### config.mk
export PLATFORM = asap7
export DESIGN_NAME = yv_col_encoder_flat
export DESIGN_NICKNAME = d
export VERILOG_FILES = /design/src/rtl/yv_pkg.sv /design/src/rtl/yv_col_encoder_if.sv /design/src/rtl/yv_word_fmt.sv /design/src/rtl/yv_col_encoder.sv /design/src/flat_wrapper.sv
export SDC_FILE = /design/constraint.sdc
export NUM_CORES = 1
export LEC_CHECK = 0
export ABC_AREA = 1
export BUFFER_PORTS_ARGS = -buffer_cell BUFx2_ASAP7_75t_R
export CAP_MARGIN = 5
export CORE_UTILIZATION = 60
export CORNER = WC
export DETAILED_ROUTE_END_ITERATION = 16
export HOLD_SLACK_MARGIN = 3.0
export PLACE_DENSITY = 0.83
export SYNTH_ARGS = -nofsm -noshare
export SYNTH_HDL_FRONTEND = slang
export SYNTH_SLANG_ARGS = --single-unit
### constraint.sdc
# times in ps, capacitances in fF
create_clock -name clock -period 734 [get_ports clock]
set_input_delay 73.4 -clock clock [delete_from_list [all_inputs] [get_ports clock]]
set_output_delay 73.4 -clock clock [all_outputs]
set_load 2 [all_outputs]
### src/rtl/yv_pkg.sv
// Shared types and constants for the Y/V column-info encoder.
// Build option: YV_ENC_ROWTAG_EN (read only by yv_word_fmt).
package yv_pkg;

   localparam int unsigned YV_COL_W   = 11;
   localparam int unsigned YV_ROW_W   = 11;
   localparam int unsigned YV_WORD_W  = 16;
   localparam int unsigned YV_LANES   = 4;
   localparam int unsigned YV_SLOT_W  = 3;

   // Column field split: [1:0] V bank, [10:2] bank address
   localparam int unsigned YV_BANK_LSB = 0;
   localparam int unsigned YV_BANK_MSB = 1;
   localparam int unsigned YV_ADDR_LSB = 2;
   localparam int unsigned YV_ADDR_MSB = 10;

   localparam logic [2:0] YV_TAG_ENTRY = 3'b000;
   localparam logic [2:0] YV_TAG_MARK  = 3'b111;
   localparam logic [YV_WORD_W-1:0] YV_MARK = 16'hE000;

   typedef logic [YV_WORD_W-1:0] yv_word_t;

   typedef enum logic [1:0] {
      IDLE,
      COLLECT,
      EMIT,
      DONE
   } yv_state_e;

   typedef struct packed {
      logic [YV_ROW_W-1:0] row;
      logic [YV_COL_W-1:0] col;
      logic                last;
   } yv_entry_t;

endpackage

### src/rtl/yv_col_encoder_if.sv
// Entry stream in, row beats out, between the loader and the y_col_info FIFOs.
interface yv_col_encoder_if;
   import yv_pkg::*;

   logic                in_valid;
   logic                in_ready;
   logic [YV_ROW_W-1:0] in_row;
   logic [YV_COL_W-1:0] in_col;
   logic                in_last;

   logic     out_valid;
   logic     out_ready;
   yv_word_t y_1_col_info;
   yv_word_t y_2_col_info;
   yv_word_t y_3_col_info;
   yv_word_t y_4_col_info;

   modport master (
      output in_valid, in_row, in_col, in_last, out_ready,
      input  in_ready, out_valid,
      input  y_1_col_info, y_2_col_info, y_3_col_info, y_4_col_info
   );

   modport slave (
      input  in_valid, in_row, in_col, in_last, out_ready,
      output in_ready, out_valid,
      output y_1_col_info, y_2_col_info, y_3_col_info, y_4_col_info
   );

endinterface

### src/rtl/yv_word_fmt.sv
// Formats one lane word: column entry or new-row marker.
// YV_ENC_ROWTAG_EN: markers carry the row number in [10:0].
module yv_word_fmt
   import yv_pkg::*;
(
   input  logic [YV_COL_W-1:0] col,
   input  logic [YV_ROW_W-1:0] row,
   input  logic                is_mark,
   output yv_word_t            word_c
);

   yv_word_t mark_word;

`ifdef YV_ENC_ROWTAG_EN
   assign mark_word = {YV_TAG_MARK, 2'b00, row};
`else
   logic unused_row;
   assign unused_row = ^row;
   assign mark_word  = YV_MARK;
`endif

   assign word_c = is_mark ? mark_word
                           : {YV_TAG_ENTRY, 2'b00,
                              col[YV_ADDR_MSB:YV_ADDR_LSB],
                              col[YV_BANK_MSB:YV_BANK_LSB]};

endmodule

### src/rtl/yv_col_encoder.sv
// Packs row-ordered nonzero coordinates into one 4-lane beat per matrix row,
// padding empty lanes and skipped rows with markers. Option: YV_ENC_ROWTAG_EN.
module yv_col_encoder
   import yv_pkg::*;
#(
   parameter logic [YV_ROW_W-1:0] ROW_BASE = 11'd63,
   parameter int unsigned         LANES    = 4
) (
   input  logic            clock,
   input  logic            reset,
   input  logic            enable,
   yv_col_encoder_if.slave bus,
   output logic            overflow,
   output logic            order_err,
   output logic            done
);

   typedef logic [YV_LANES-1:0][YV_WORD_W-1:0] lanes_t;

   localparam logic [YV_SLOT_W-1:0] SLOT_FULL = YV_SLOT_W'(LANES);

   yv_state_e            state_q, state_d;
   logic [YV_ROW_W-1:0]  cur_row_q, cur_row_d;
   logic [YV_SLOT_W-1:0] slot_q, slot_d;
   lanes_t               lane_q, lane_d;
   yv_entry_t            pend_q, pend_d;
   logic                 pend_v_q, pend_v_d;
   logic                 last_q, last_d;
   logic                 overflow_d, order_err_d;
   logic                 out_valid_q;

   logic [YV_ROW_W-1:0]  row_inc_c;
   logic [YV_ROW_W-1:0]  mark_row_c;
   yv_word_t             in_word_c, pend_word_c, mark_word_c;

   assign row_inc_c  = YV_ROW_W'(cur_row_q + 1'b1);
   // Markers are only needed on start (first row) or when a beat retires (next row)
   assign mark_row_c = (state_q == EMIT) ? row_inc_c : ROW_BASE;

   yv_word_fmt u_fmt_in (
      .col     (bus.in_col),
      .row     (cur_row_q),
      .is_mark (1'b0),
      .word_c  (in_word_c)
   );

   yv_word_fmt u_fmt_pend (
      .col     (pend_q.col),
      .row     (pend_q.row),
      .is_mark (1'b0),
      .word_c  (pend_word_c)
   );

   yv_word_fmt u_fmt_mark (
      .col     ('0),
      .row     (mark_row_c),
      .is_mark (1'b1),
      .word_c  (mark_word_c)
   );

   // Next-state and datapath updates
   always_comb begin
      state_d     = state_q;
      cur_row_d   = cur_row_q;
      slot_d      = slot_q;
      lane_d      = lane_q;
      pend_d      = pend_q;
      pend_v_d    = pend_v_q;
      last_d      = last_q;
      overflow_d  = overflow;
      order_err_d = order_err;

      if (!enable) begin
         state_d  = IDLE;
         slot_d   = '0;
         lane_d   = {YV_LANES{YV_MARK}};
         pend_v_d = 1'b0;
         last_d   = 1'b0;
      end else begin
         case (state_q)
            IDLE: begin
               state_d     = COLLECT;
               cur_row_d   = ROW_BASE;
               slot_d      = '0;
               lane_d      = {YV_LANES{mark_word_c}};
               pend_v_d    = 1'b0;
               last_d      = 1'b0;
               overflow_d  = 1'b0;
               order_err_d = 1'b0;
            end

            COLLECT: begin
               if (bus.in_valid) begin
                  if (bus.in_row > cur_row_q) begin
                     pend_d.row  = bus.in_row;
                     pend_d.col  = bus.in_col;
                     pend_d.last = bus.in_last;
                     pend_v_d    = 1'b1;
                     state_d     = EMIT;
                  end else begin
                     if (bus.in_row < cur_row_q) begin
                        order_err_d = 1'b1;
                     end else if (slot_q < SLOT_FULL) begin
                        lane_d[slot_q[1:0]] = in_word_c;
                        slot_d              = YV_SLOT_W'(slot_q + 1'b1);
                     end else begin
                        overflow_d = 1'b1;
                     end
                     // Dropped entries still close the matrix
                     if (bus.in_last) begin
                        last_d  = 1'b1;
                        state_d = EMIT;
                     end
                  end
               end
            end

            EMIT: begin
               if (bus.out_ready) begin
                  cur_row_d = row_inc_c;
                  slot_d    = '0;
                  lane_d    = {YV_LANES{mark_word_c}};
                  if (pend_v_q && (pend_q.row > row_inc_c)) begin
                     state_d = EMIT;
                  end else if (pend_v_q) begin
                     lane_d[0] = pend_word_c;
                     slot_d    = YV_SLOT_W'(1);
                     pend_v_d  = 1'b0;
                     if (pend_q.last) begin
                        last_d  = 1'b1;
                        state_d = EMIT;
                     end else begin
                        state_d = COLLECT;
                     end
                  end else if (last_q) begin
                     state_d = DONE;
                  end else begin
                     state_d = COLLECT;
                  end
               end
            end

            DONE: begin
               state_d = DONE;
            end

            default: begin
               state_d = IDLE;
            end
         endcase
      end
   end

   always_ff @(posedge clock or negedge reset) begin
      if (!reset) begin
         state_q     <= IDLE;
         cur_row_q   <= ROW_BASE;
         slot_q      <= '0;
         lane_q      <= {YV_LANES{YV_MARK}};
         pend_q      <= '0;
         pend_v_q    <= 1'b0;
         last_q      <= 1'b0;
         overflow    <= 1'b0;
         order_err   <= 1'b0;
         out_valid_q <= 1'b0;
         done        <= 1'b0;
      end else begin
         state_q     <= state_d;
         cur_row_q   <= cur_row_d;
         slot_q      <= slot_d;
         lane_q      <= lane_d;
         pend_q      <= pend_d;
         pend_v_q    <= pend_v_d;
         last_q      <= last_d;
         overflow    <= overflow_d;
         order_err   <= order_err_d;
         out_valid_q <= (state_d == EMIT);
         done        <= (state_d == DONE);
      end
   end

   // in_ready decodes the state register so the entry path has no input-to-output loop
   assign bus.in_ready     = (state_q == COLLECT);
   assign bus.out_valid    = out_valid_q;
   assign bus.y_1_col_info = lane_q[0];
   assign bus.y_2_col_info = lane_q[1];
   assign bus.y_3_col_info = lane_q[2];
   assign bus.y_4_col_info = lane_q[3];

endmodule

### src/flat_wrapper.sv
// flat-port wrapper written by rule: the top's interface ports become plain ports
module yv_col_encoder_flat import yv_pkg::*;
#(
   parameter logic [YV_ROW_W-1:0] ROW_BASE = 11'd63,
   parameter int unsigned         LANES    = 4
)
  (clock, reset, enable, overflow, order_err, done, bus_in_valid, bus_in_row, bus_in_col, bus_in_last, bus_out_ready, bus_in_ready, bus_out_valid, bus_y_1_col_info, bus_y_2_col_info, bus_y_3_col_info, bus_y_4_col_info);
  yv_col_encoder_if bus_i ();
  input  logic clock;
  input  logic reset;
  input  logic enable;
  output logic overflow;
  output logic order_err;
  output logic done;
  input wire logic [$bits(bus_i.in_valid)-1:0] bus_in_valid;
  input wire logic [$bits(bus_i.in_row)-1:0] bus_in_row;
  input wire logic [$bits(bus_i.in_col)-1:0] bus_in_col;
  input wire logic [$bits(bus_i.in_last)-1:0] bus_in_last;
  input wire logic [$bits(bus_i.out_ready)-1:0] bus_out_ready;
  output wire logic [$bits(bus_i.in_ready)-1:0] bus_in_ready;
  output wire logic [$bits(bus_i.out_valid)-1:0] bus_out_valid;
  output wire logic [$bits(bus_i.y_1_col_info)-1:0] bus_y_1_col_info;
  output wire logic [$bits(bus_i.y_2_col_info)-1:0] bus_y_2_col_info;
  output wire logic [$bits(bus_i.y_3_col_info)-1:0] bus_y_3_col_info;
  output wire logic [$bits(bus_i.y_4_col_info)-1:0] bus_y_4_col_info;
  assign bus_i.in_valid = bus_in_valid;
  assign bus_i.in_row = bus_in_row;
  assign bus_i.in_col = bus_in_col;
  assign bus_i.in_last = bus_in_last;
  assign bus_i.out_ready = bus_out_ready;
  assign bus_in_ready = bus_i.in_ready;
  assign bus_out_valid = bus_i.out_valid;
  assign bus_y_1_col_info = bus_i.y_1_col_info;
  assign bus_y_2_col_info = bus_i.y_2_col_info;
  assign bus_y_3_col_info = bus_i.y_3_col_info;
  assign bus_y_4_col_info = bus_i.y_4_col_info;
  yv_col_encoder #(.ROW_BASE(ROW_BASE), .LANES(LANES)) u_core (.clock(clock), .reset(reset), .enable(enable), .bus(bus_i), .overflow(overflow), .order_err(order_err), .done(done));
endmodule
After elaboration in Yosys (flattened, before gate mapping)
Index checks and enable logic that the tools add are counted.
W data, S select, Z words.
{ "totals": {"regBits": 109, "inputBits": 28, "output_inout_bits": 69, "elab_cells": 115} }
{ "op_classes": {"add_sub_neg": 2, "magnitude_cmp": 6, "eq_ne": 22, "muxes": 57, "n_reduce_logical": 12} }
{ "op_table": {"columns": ["op", "n"], "rows": [
  ["$mux W64", 6],
  ["$pmux W64 S3", 1],
  ["$bwmux W64", 1],
  ["$mux W16", 3],
  ["$demux W16 S2", 1],
  ["$gt A11 B11 Y1", 2],
  ["$pmux W11 S2", 1],
  ["$mux W1", 21],
  ["$mux W3", 7],
  ["$mux W2", 9],
  ["$ne A3 B3 Y1 const B", 6],
  ["$ne A3 B2 Y1 const B", 4],
  ["$reduce_and A6 Y1", 2],
  ["$add A11 B1 Y11 const B", 1],
  ["$lt A11 B11 Y1", 1],
  ["$mux W11", 1],
  ["$ne A2 B2 Y1 const B", 5],
  ["$reduce_and A5 Y1", 2],
  ["$pmux W3 S3", 1],
  ["$eq A2 B2 Y1 const B", 4],
  ["$pmux W2 S4", 1],
  ["$reduce_and A8 Y1", 1],
  ["$pmux W1 S3", 2],
  ["$ne A4 B1 Y1 const B", 1],
  ["other kinds (12)", 15]
]} }

Longest topological paths before layout
Gate-level depths: netlist (run 1).
{ "logic_depth": {"word_depth": 11, "depth_mapped": 16, "ltp_nobuf": 14} }

Hierarchy
A second synthesis (run 1) with hierarchy kept.
{ "hier_totals": {"cells_unflattened": 1048, "area_unflattened_um2": 126.729} }
{ "by_module_without_submodules": {"columns": ["mod", "instances", "cells_per_inst", "area_per_inst_um2", "seq_area_each_um2"], "rows": [
  ["yv_col_encoder", 1, 961, 118.637, 41.320],
  ["yv_word_fmt", 3, 29, 2.697, 0.000]
]} }

Worst setup path before layout (run 1)
OpenSTA, ideal clock, no wires.
{ "synth_path": {"path_type": "register to register", "from": "reg u_core.cur_row_q[4]", "to": "reg u_core.lane_q, in the netlist u_core.bus.y_4_col_info[12]", "setup_ps": 34.8, "t_arrival_ps": 552.9, "required_time_ps": 699.2, "path_slack_ps": 146.3, "path_stages_with_launch": 14, "path_buffers": 2, "synth_period_minus_slack_ps": 587.7, "path_cell_list": "DFFASRHQNx1 -> INVx1 -> NAND2x1 -> AND3x1 -> INVx1 -> NOR2x1 -> NAND3x1 -> AOI21x1 -> AOI21x1 -> AND2x2 -> BUFx6f -> NAND2x2 -> BUFx6f -> AND3x4"} }
{ "synth_via": {"elab_chain_len": 3, "word_cells_on_any_way": 5, "classes_between": "order compare: 2; eq/ne: 2; reduce/logical: 1"} }
{ "synth_rtl": {"columns": ["element", "line", "source"], "rows": [
  ["from (decl)", "yv_col_encoder.sv:23", "logic [YV_ROW_W-1:0] cur_row_q, cur_row_d;"],
  ["from (signal assigned)", "yv_col_encoder.sv:169", "cur_row_q <= cur_row_d;"],
  ["$gt A11 B11 Y1 or $lt A11 B11 Y1 (tied branches)", "yv_col_encoder.sv:94, yv_col_encoder.sv:101", null],
  ["$ne A3 B3 Y1 (no source line)", null, null],
  ["$reduce_and A6 Y1 (no source line) (*)", null, null],
  ["to (signal assigned)", "yv_col_encoder.sv:159", "lane_q <= {YV_LANES{YV_MARK}};"],
  ["to (signal assigned)", "yv_col_encoder.sv:171", "lane_q <= lane_d;"],
  ["to (decl)", "yv_col_encoder.sv:25", "lanes_t lane_q, lane_d;"]
]} }
Every way passes the cells marked *; elsewhere a longest branch is shown, timed or not.
A chain may end at the register's enable or synchronous reset.

Worst setup path in the final report (run 1)
{ "layout_path": {"from": "reg u_core.cur_row_q[1]", "to": "reg u_core.slot_q[0]"} }
{ "layout_via": {"elab_chain_len": 7, "word_cells_on_any_way": 12, "classes_between": "add/sub: 1; order compare: 3; eq/ne: 2; mux: 4; reduce/logical: 2"} }
{ "layout_rtl": {"columns": ["element", "line", "source"], "rows": [
  ["$add A11 B1 Y11", "yv_col_encoder.sv:36", "assign row_inc_c = YV_ROW_W'(cur_row_q + 1'b1);"],
  ["$gt A11 B11 Y1", "yv_col_encoder.sv:123", "if (pend_v_q && (pend_q.row > row_inc_c)) begin"],
  ["$logic_and A1 B1 Y1", "yv_col_encoder.sv:123", null],
  ["$mux W3", "yv_col_encoder.sv:123", null],
  ["$mux W3", "yv_col_encoder.sv:119", "if (bus.out_ready) begin"],
  ["$pmux W3 S3", "yv_col_encoder.sv:80", "case (state_q)"],
  ["$mux W3", "yv_col_encoder.sv:73", "if (!enable) begin"],
  ["to (signal assigned)", "yv_col_encoder.sv:170", "slot_q <= slot_d;"],
  ["to (decl)", "yv_col_encoder.sv:24", "logic [YV_SLOT_W-1:0] slot_q, slot_d;"]
]} }
Several ways; a longest one is shown, not always the timed one. The select of a mux whose other input is x is not followed.

==> summary.md, run 1 <==
| Metric | Value |
|---|---|
| RSZ-0062 raised after global routing | `false` |
| WL final | `2.07 mm` |
| Largest stage delay, worst path | `134 ps` |
| CTS tree | `done` |
| Synth cell types | `39` |
| Starting Density | `61.7%` |
| DR vias | `7730` |
| Buf/Inv on CP | `1` |
| Final WS setup | `50.4 ps` |
| Most frequent CP cell | `OAI21x1` |
| Pre-CTS setup slack | `65.9 ps` |
| Pin slew with the least headroom to its limit | `239 ps` |
| Die W | `15.3 um` |
| Fillers | `915` |
| Setup TNS | `0 ps` |
| DR WL/cell | `1.84 um` |
| Avg Cell Area, Syn | `0.127 sq um` |
| CP required | `805 ps` |
| Sequential element share of the synthesized area | `39.1%` |
| Pre-antenna DRT Iters | `4` |
| Top_reg_cell synth | `DFFASRHQNx1` |
| FF+latch area | `41.3 sq um` |
| # H-tree levels | `3` |
| Peak VDD IR | `1.63 mV` |
| Vias in the first global route | `6870` |
| Number of I/O pins | `97` |
| Antenna violation net count after detailed routing | `0` |
| Post-synth ARST share | `100%` |
| Setup crit start | `u_core.cur_row_q[1]` |
| M4 routed WL | `291 um` |
| Mapped Cells | `830` |
| PostCTS Resize Cnt | `0` |
| Hold Crit Class | `in -> async` |
| Static leakage | `1.26 uW` |
| Core Footprint | `171 sq um` |
| First-pass GRT wire length | `3.36 mm` |
| Post-synth top area share | `39.1%` |
| Crit-path cells | `NOR2x2 -> NAND3x1 -> OAI21x1 -> NAND2x1 -> XOR2x2 -> AND2x2 -> NAND2x2 -> OAI21x1 -> AOI21x1 -> BUFx2 -> AOI21x1 -> OAI21x1` |
| Placer Congestion | `0.582` |
| Slew margin rel. | `25.2%` |
| Die Y | `15.3 um` |
| Fin crit share | `93.1%` |
| DRT M2 WL | `764 um` |
| Clock tree sinks | `109` |
| DRC errors left | `0` |
| FP Rows | `48` |
| # setup viols final | `0` |
| Max clock buf depth | `2` |
| R2R Path Start | `u_core.cur_row_q[1]` |
| Pwr dens | `3230 nW/um^2` |
| Yosys top cell by area | `DFFASRHQNx1` |
| Crit path max-delay family | `simple AND/OR/NAND/NOR gates` |
| WL M3 | `967 um` |
| Area of the multi-input gates | `53.2 sq um` |
| Fmax | `1.46 GHz` |
| Vias per Instance | `6.85` |
| Largest cells by area after synthesis | `DFFASRHQNx1 (39%), AO21x1 (7.8%), AOI21x1 (6.6%)` |
| Mapped Area | `106 sq um` |
| Largest net degree at the start of global routing | `57` |
| CTS root buffer | `BUFx4` |
| Nets@finish | `1056` |
| Clk_skew | `8.66 ps` |
| CTS buffer count | `9` |
| Synth warnings | `1` |
| Clock-pin slew on the worst setup and hold paths | `53 ps` |
| Number of setup buffers added after CTS | `0` |
| Total grt overflow | `0` |
| Clock Latency Late Sink | `103 ps` |
| Tot GR Track Use | `11.1%` |
| Post-DP HPWL | `1.55 mm` |
| CP max stage cell | `DFFASRHQNx1` |
| Worst-path fanout max | `12` |
| Share of layout cells above drive strength 1 | `24.2%` |
| Placed cells | `1104` |
| Synth-to-layout area growth | `14.2%` |
| IO Port Bufs | `96` |
| Finished Core Util | `70.5%` |
| MaxCap Viol Count | `0` |
| Slew Viols, Final | `0` |
| Worst Path Arrival | `755 ps` |
| Final Non-Filler Cells | `1129` |
| Area of the die | `233 sq um` |
| Iteration-0 DRC Markers | `217` |
| Register bit total from synthesis | `109` |
| Crit. End Element | `flop` |
| Tmin final | `684 ps` |
| CP Launch Type | `flop` |
| ANT cells | `0` |
| Final Hold Viols | `0` |
| WS Path Type | `reg -> reg` |
| Outcome | `completed` |
[power breakdown]
part	internal, uW	switching (uW)
Clock	24.6	54.8
Sequential	117	12.1
Combinational	66.4	114
Total	208	181
[kinds of logic (layout without fill, tap and decap cells)]
group	count (synthesis)	in the layout	synth area share [%]
fa+ha+maj	2	2	0.248
other cells	1	109	0.0413
compound gates	264	264	26.1
simple gates	240	240	22.4
xor+xnor	10	10	1.53
flops	109	109	39.1
buf+inv	204	299	10.6
[layer usage]
metal	part of all wire, %	track usage, %	up-vias
M7	0	0	-
M6	0	0	0
M5	2.4	2.20	0
M4	14	3.93	75
M3	47	20.9	575
M2	37	27.7	4157
M1	-	-	2923
[path summary, 6_finish.rpt]
kind	endpoint	slack, ps	cells after the start
max	u_core.slot_q[0]	50	12
min	u_core.pend_q[19]	7	2
max reg2reg	u_core.slot_q[0]	50	12
min reg2reg	u_core.order_err	85	1
max in group asynchronous	u_core.bus.y_3_col_info[1]	511	3
min in group clock	u_core.pend_q[1]	13	2
[what timing repair did]
action | in CTS | in global routing
hold buffers | 4 | 5
setup endpoints to repair | 0 | 0
endpoints found under the hold margin | 39 | 5
[cell usage after synthesis (all sizes together), types with 3 or more instances]
| library cell | count |
|---|---|
| AOI21 | 60 |
| INV | 157 |
| XOR2 | 9 |
| NAND3 | 18 |
| OA22 | 3 |
| AND3 | 32 |
| AOI22 | 4 |
| NOR2 | 75 |
| AO32 | 6 |
| AO21 | 94 |
| AND2 | 16 |
| OA21 | 55 |
| BUF | 47 |
| OAI21 | 38 |
| OR3 | 6 |
| NOR3 | 4 |
| DFFASRHQN | 109 |
| NAND2 | 86 |
[sequential cells by signal (all words and copies together), names as in the netlist]
name and cells:
u_core.done 1, u_core.bus.y_4_col_info 16, u_core.bus.y_3_col_info 16, u_core.slot_q 3, u_core.bus.out_valid 1, u_core.pend_v_q 1, u_core.cur_row_q 11, u_core.order_err 1
u_core.bus.y_1_col_info 16, u_core.overflow 1, u_core.pend_q 23, u_core.state_q 2, u_core.bus.y_2_col_info 16, u_core.last_q 1
[final cells by class]
cell class	instances	area share, %
Clock buffer	9	0.760
Timing Repair Buffer	126	7.69
Tie cell	109	3.95
Sequential cell	109	34.2
Multi-Input combinational cell	516	44.1
Clock inverter	7	1.24
Inverter	157	5.79
Tap cell	96	2.32
[placed cells by master, fill, tap and decap left out, drive strengths merged, types with 3 or more instances in the layout]
master and count:
DFFASRHQN 109, NAND3 18, INV 161, OA22 3, CKINVDC 3, TIEHI 109
OA21 55, NOR2 75, AOI22 4, XOR2 9, AOI21 60, NAND2 86
OAI21 38, NOR3 4, AND2 16, BUF 135, AO32 6, AND3 32
OR3 6, AO21 94
[per-stage QoR]
stage / area [sq um] / hold slack [ps] / power [uW]
final: 121 / 7.04 / 390
after global routing: 121 / 7.33 / 405
after CTS: 120 / 3.33 / 390
after detailed placement: 118 / 85.9 / 312
after global placement: 118 / 86.4 / 310
after floorplan: 111 / 30.6 / 292
No activity file was read; power rests on OpenSTA's default activity.
==> run 2, diff against run 1 <==
Settings changed: GPL_ROUTABILITY_DRIVEN from default to 0, PLACE_DENSITY 0.83 to 0.82, SYNTH_HIERARCHICAL from default to 1, SYNTH_MINIMUM_KEEP_SIZE from default to 0.
==> summary.md, run 2 <==
| Metric | Value |
|---|---|
| Largest stage delay, worst path | `145 ps` |
| Slew margin rel. | `26.6%` |
| Post-synth ARST share | `100%` |
| Vias per Instance | `7.00` |
| Flip-flop count of the largest register after layout | `23` |
| Yosys top cell by area | `DFFASRHQNx1` |
| Fmax | `1.42 GHz` |
| RSZ-0062 raised after global routing | `false` |
| CP max stage cell | `DFFASRHQNx1` |
| Clock-pin slew on the worst setup and hold paths | `47 ps` |
| Reg2reg path depth | `11` |
| Sequential element share of the synthesized area | `32.6%` |
| Starting Density | `61.2%` |
| Pwr dens | `3290 nW/um^2` |
| # H-tree levels | `3` |
| CP required | `827 ps` |
| Synth-to-layout area growth | `10.9%` |
| CTS tree | `done` |
| Commonest non-fill, non-tap cells in the layout | `INVx1 (191), AO21x1 (118), BUFx2 (116), TIEHIx1 (114), DFFASRHQNx1 (109)` |
| Post-synthesis xor/xnor area fraction | `1.65%` |
| WL final | `2.59 mm` |
| Worst-path fanout max | `57` |
| Die W | `16.5 um` |
| Post-synth top area share | `32.6%` |
| Final Hold Viols | `0` |
| Tmin final | `702 ps` |
| Largest cells by area after synthesis | `DFFASRHQNx1 (33%), AO21x1 (8.1%), AOI21x1 (6.7%)` |
| Avg Cell Area, Syn | `0.121 sq um` |
| Tot GR Track Use | `11.6%` |
| Setup crit start | `u_core/cur_row_q[4]` |
| DR vias | `9458` |
| Total grt overflow | `0` |
| IO Port Bufs | `96` |
| CTS root buffer | `BUFx4` |
| Final WS setup | `31.6 ps` |
| Post-synth top cells | `INVx1 (193), AO21x1 (118), DFFASRHQNx1 (109), NOR2x1 (85), AOI21x1 (73)` |
| Hold Crit Class | `in -> async` |
| Outcome | `completed` |
| Crit Reg-Reg Endpoint | `u_core/bus.y_4_col_info[8]` |
| Synth warnings | `36` |
| MaxCap Viol Count | `0` |
| Placed Area | `139 sq um` |
| WS Path Type | `reg -> reg` |
| First-pass GRT wire length | `4.23 mm` |
| Post-synthesis compound-gate area fraction | `27.5%` |
| CP Launch Type | `flop` |
| Register bit total from synthesis | `109` |
| Clock tree sinks | `109` |
| Adder-cell share of the synthesized area | `0.518%` |
| Final Cell Area | `141 sq um` |
| Share of layout cells above drive strength 1 | `22.9%` |
| Setup TNS | `0 ps` |
| Fin crit share | `95.7%` |
| DR WL/cell | `1.92 um` |
| Power, Total | `462 uW` |
| Vias in the first global route | `8577` |
| Pin slew with the least headroom to its limit | `235 ps` |
| Most frequent cell after synthesis | `INVx1` |
| R2R Path Start | `u_core/cur_row_q[4]` |
| Finished Core Util | `67.9%` |
| Pre-CTS setup slack | `46.3 ps` |
| Mapped Cells | `1048` |
| Peak VDD IR | `1.39 mV` |
| Post-DP HPWL | `1.90 mm` |
| FP Rows | `53` |
| Core Footprint | `207 sq um` |
| # setup viols final | `0` |
| Slew Viols, Final | `0` |
| Top_reg_cell synth | `DFFASRHQNx1` |
| Worst Path Arrival | `796 ps` |
| Max clock buf depth | `2` |
| Number of I/O pins | `97` |
| Synth cell types | `39` |
| Antenna violation net count after detailed routing | `0` |
| DRC errors left | `0` |
| Largest net degree at the start of global routing | `61` |
| Mapped Area | `127 sq um` |
| Buf/Inv on CP | `3` |
| Crit-path cells | `XOR2x2 -> AND3x1 -> AND2x2 -> AND5x1 -> INVx1 -> NAND2x1 -> OAI21x1 -> NOR2x1 -> BUFx6f -> BUFx2 -> OAI22x1` |
| ANT cells | `0` |
| Clock Latency Late Sink | `100 ps` |
| Crit. End Element | `flop` |
| Nets@finish | `1269` |
| Area of the die | `273 sq um` |
| Number of setup buffers added after CTS | `0` |
| Static leakage | `1.40 uW` |
| Simple-Gate Fraction of Synth Area | `25.3%` |
| Die Y | `16.5 um` |
| R2R setup slack | `32 ps` |
| Largest Register | `u_core/pend_q` |
| Pre-antenna DRT Iters | `4` |
| Most common cell after layout, fill and taps aside | `INVx1` |
| Main combinational cell family by area after synthesis | `compound AO/OA/AOI/OAI gates` |
| Clk_skew | `8.25 ps` |
| CTS buffer count | `9` |
| Crit path max-delay family | `buffers and inverters` |
| Iteration-0 DRC Markers | `173` |
==> run 2: worst max-delay path by stage <==
stage / endpoint / cells after the start
floorplan: u_core/bus.y_1_col_info[10] / 13
global placement: u_core/bus.y_4_col_info[8] / 11
detailed placement: u_core/bus.y_4_col_info[9] / 11
CTS: u_core/bus.y_4_col_info[9] / 11
global route: u_core/bus.y_1_col_info[0] / 17
finish: u_core/bus.y_4_col_info[8] / 11
==> run 2: final cells by class <==
| cell class | instances | area, sq um |
|---|---|---|
| multi-input combinational | 655 | 69.6 |
| fill | 1159 | 66.5 |
| tap | 106 | 3.09 |
| timing repair buffer | 125 | 9.59 |
| clock buffer | 13 | 1.71 |
| sequential | 109 | 41.3 |
| inverter | 200 | 8.89 |
| tie | 141 | 6.17 |
| clock inverter | 2 | 0.146 |
==> run 2: where the power goes <==
| part | switching, uW | internal (uW) |
|---|---|---|
| sequential | 17.2 | 134 |
| combinational | 137 | 92.5 |
| clock | 45.1 | 35.3 |
| total | 199 | 262 |
==> run 2: cell families after synthesis <==
logic type	count (synthesis)
other	5
XOR/XNOR	13
flip-flops	109
AND/OR/NAND/NOR	317
buffers and inverters	279
AO/OA/AOI/OAI	320
adder cells (fa/ha/maj)	5
==> run 2: per-layer routing <==
metal  global-route usage [%]  up-vias  routed length [um]
M6                          0        0                   0
M2                       28.7     5100                 944
M7                          0        -                   0
M5                       2.84        0                  67
M3                       22.7      678                1260
M4                       2.51       68                 318
M1                          -     3612                   -
==> run 2: metrics by stage <==
stage	cells	hold slack (ps)
finish	1351	19.7
global route	1351	11.9
CTS	1350	4.91
detailed placement	1334	82.5
global placement	1334	81.4
floorplan	1184	30.6
==> run 2: timing repair <==
action | in CTS | in global routing
gates resized for setup | 0 | 0
endpoints found under the hold margin | 22 | 1
endpoints found under the setup margin | 0 | 0
hold buffers | 1 | 1
==> run 2: worst register-to-register path, stage delays in order (launching register included) <==
cell and delay (ps):
DFFASRHQNx1 145, XOR2x2 67, AND3x1 34, AND2x2 33, AND5x1 59, INVx1 20
NAND2x1 25, OAI21x1 26, NOR2x1 48, BUFx6f 94, BUFx2 115, OAI22x1 29
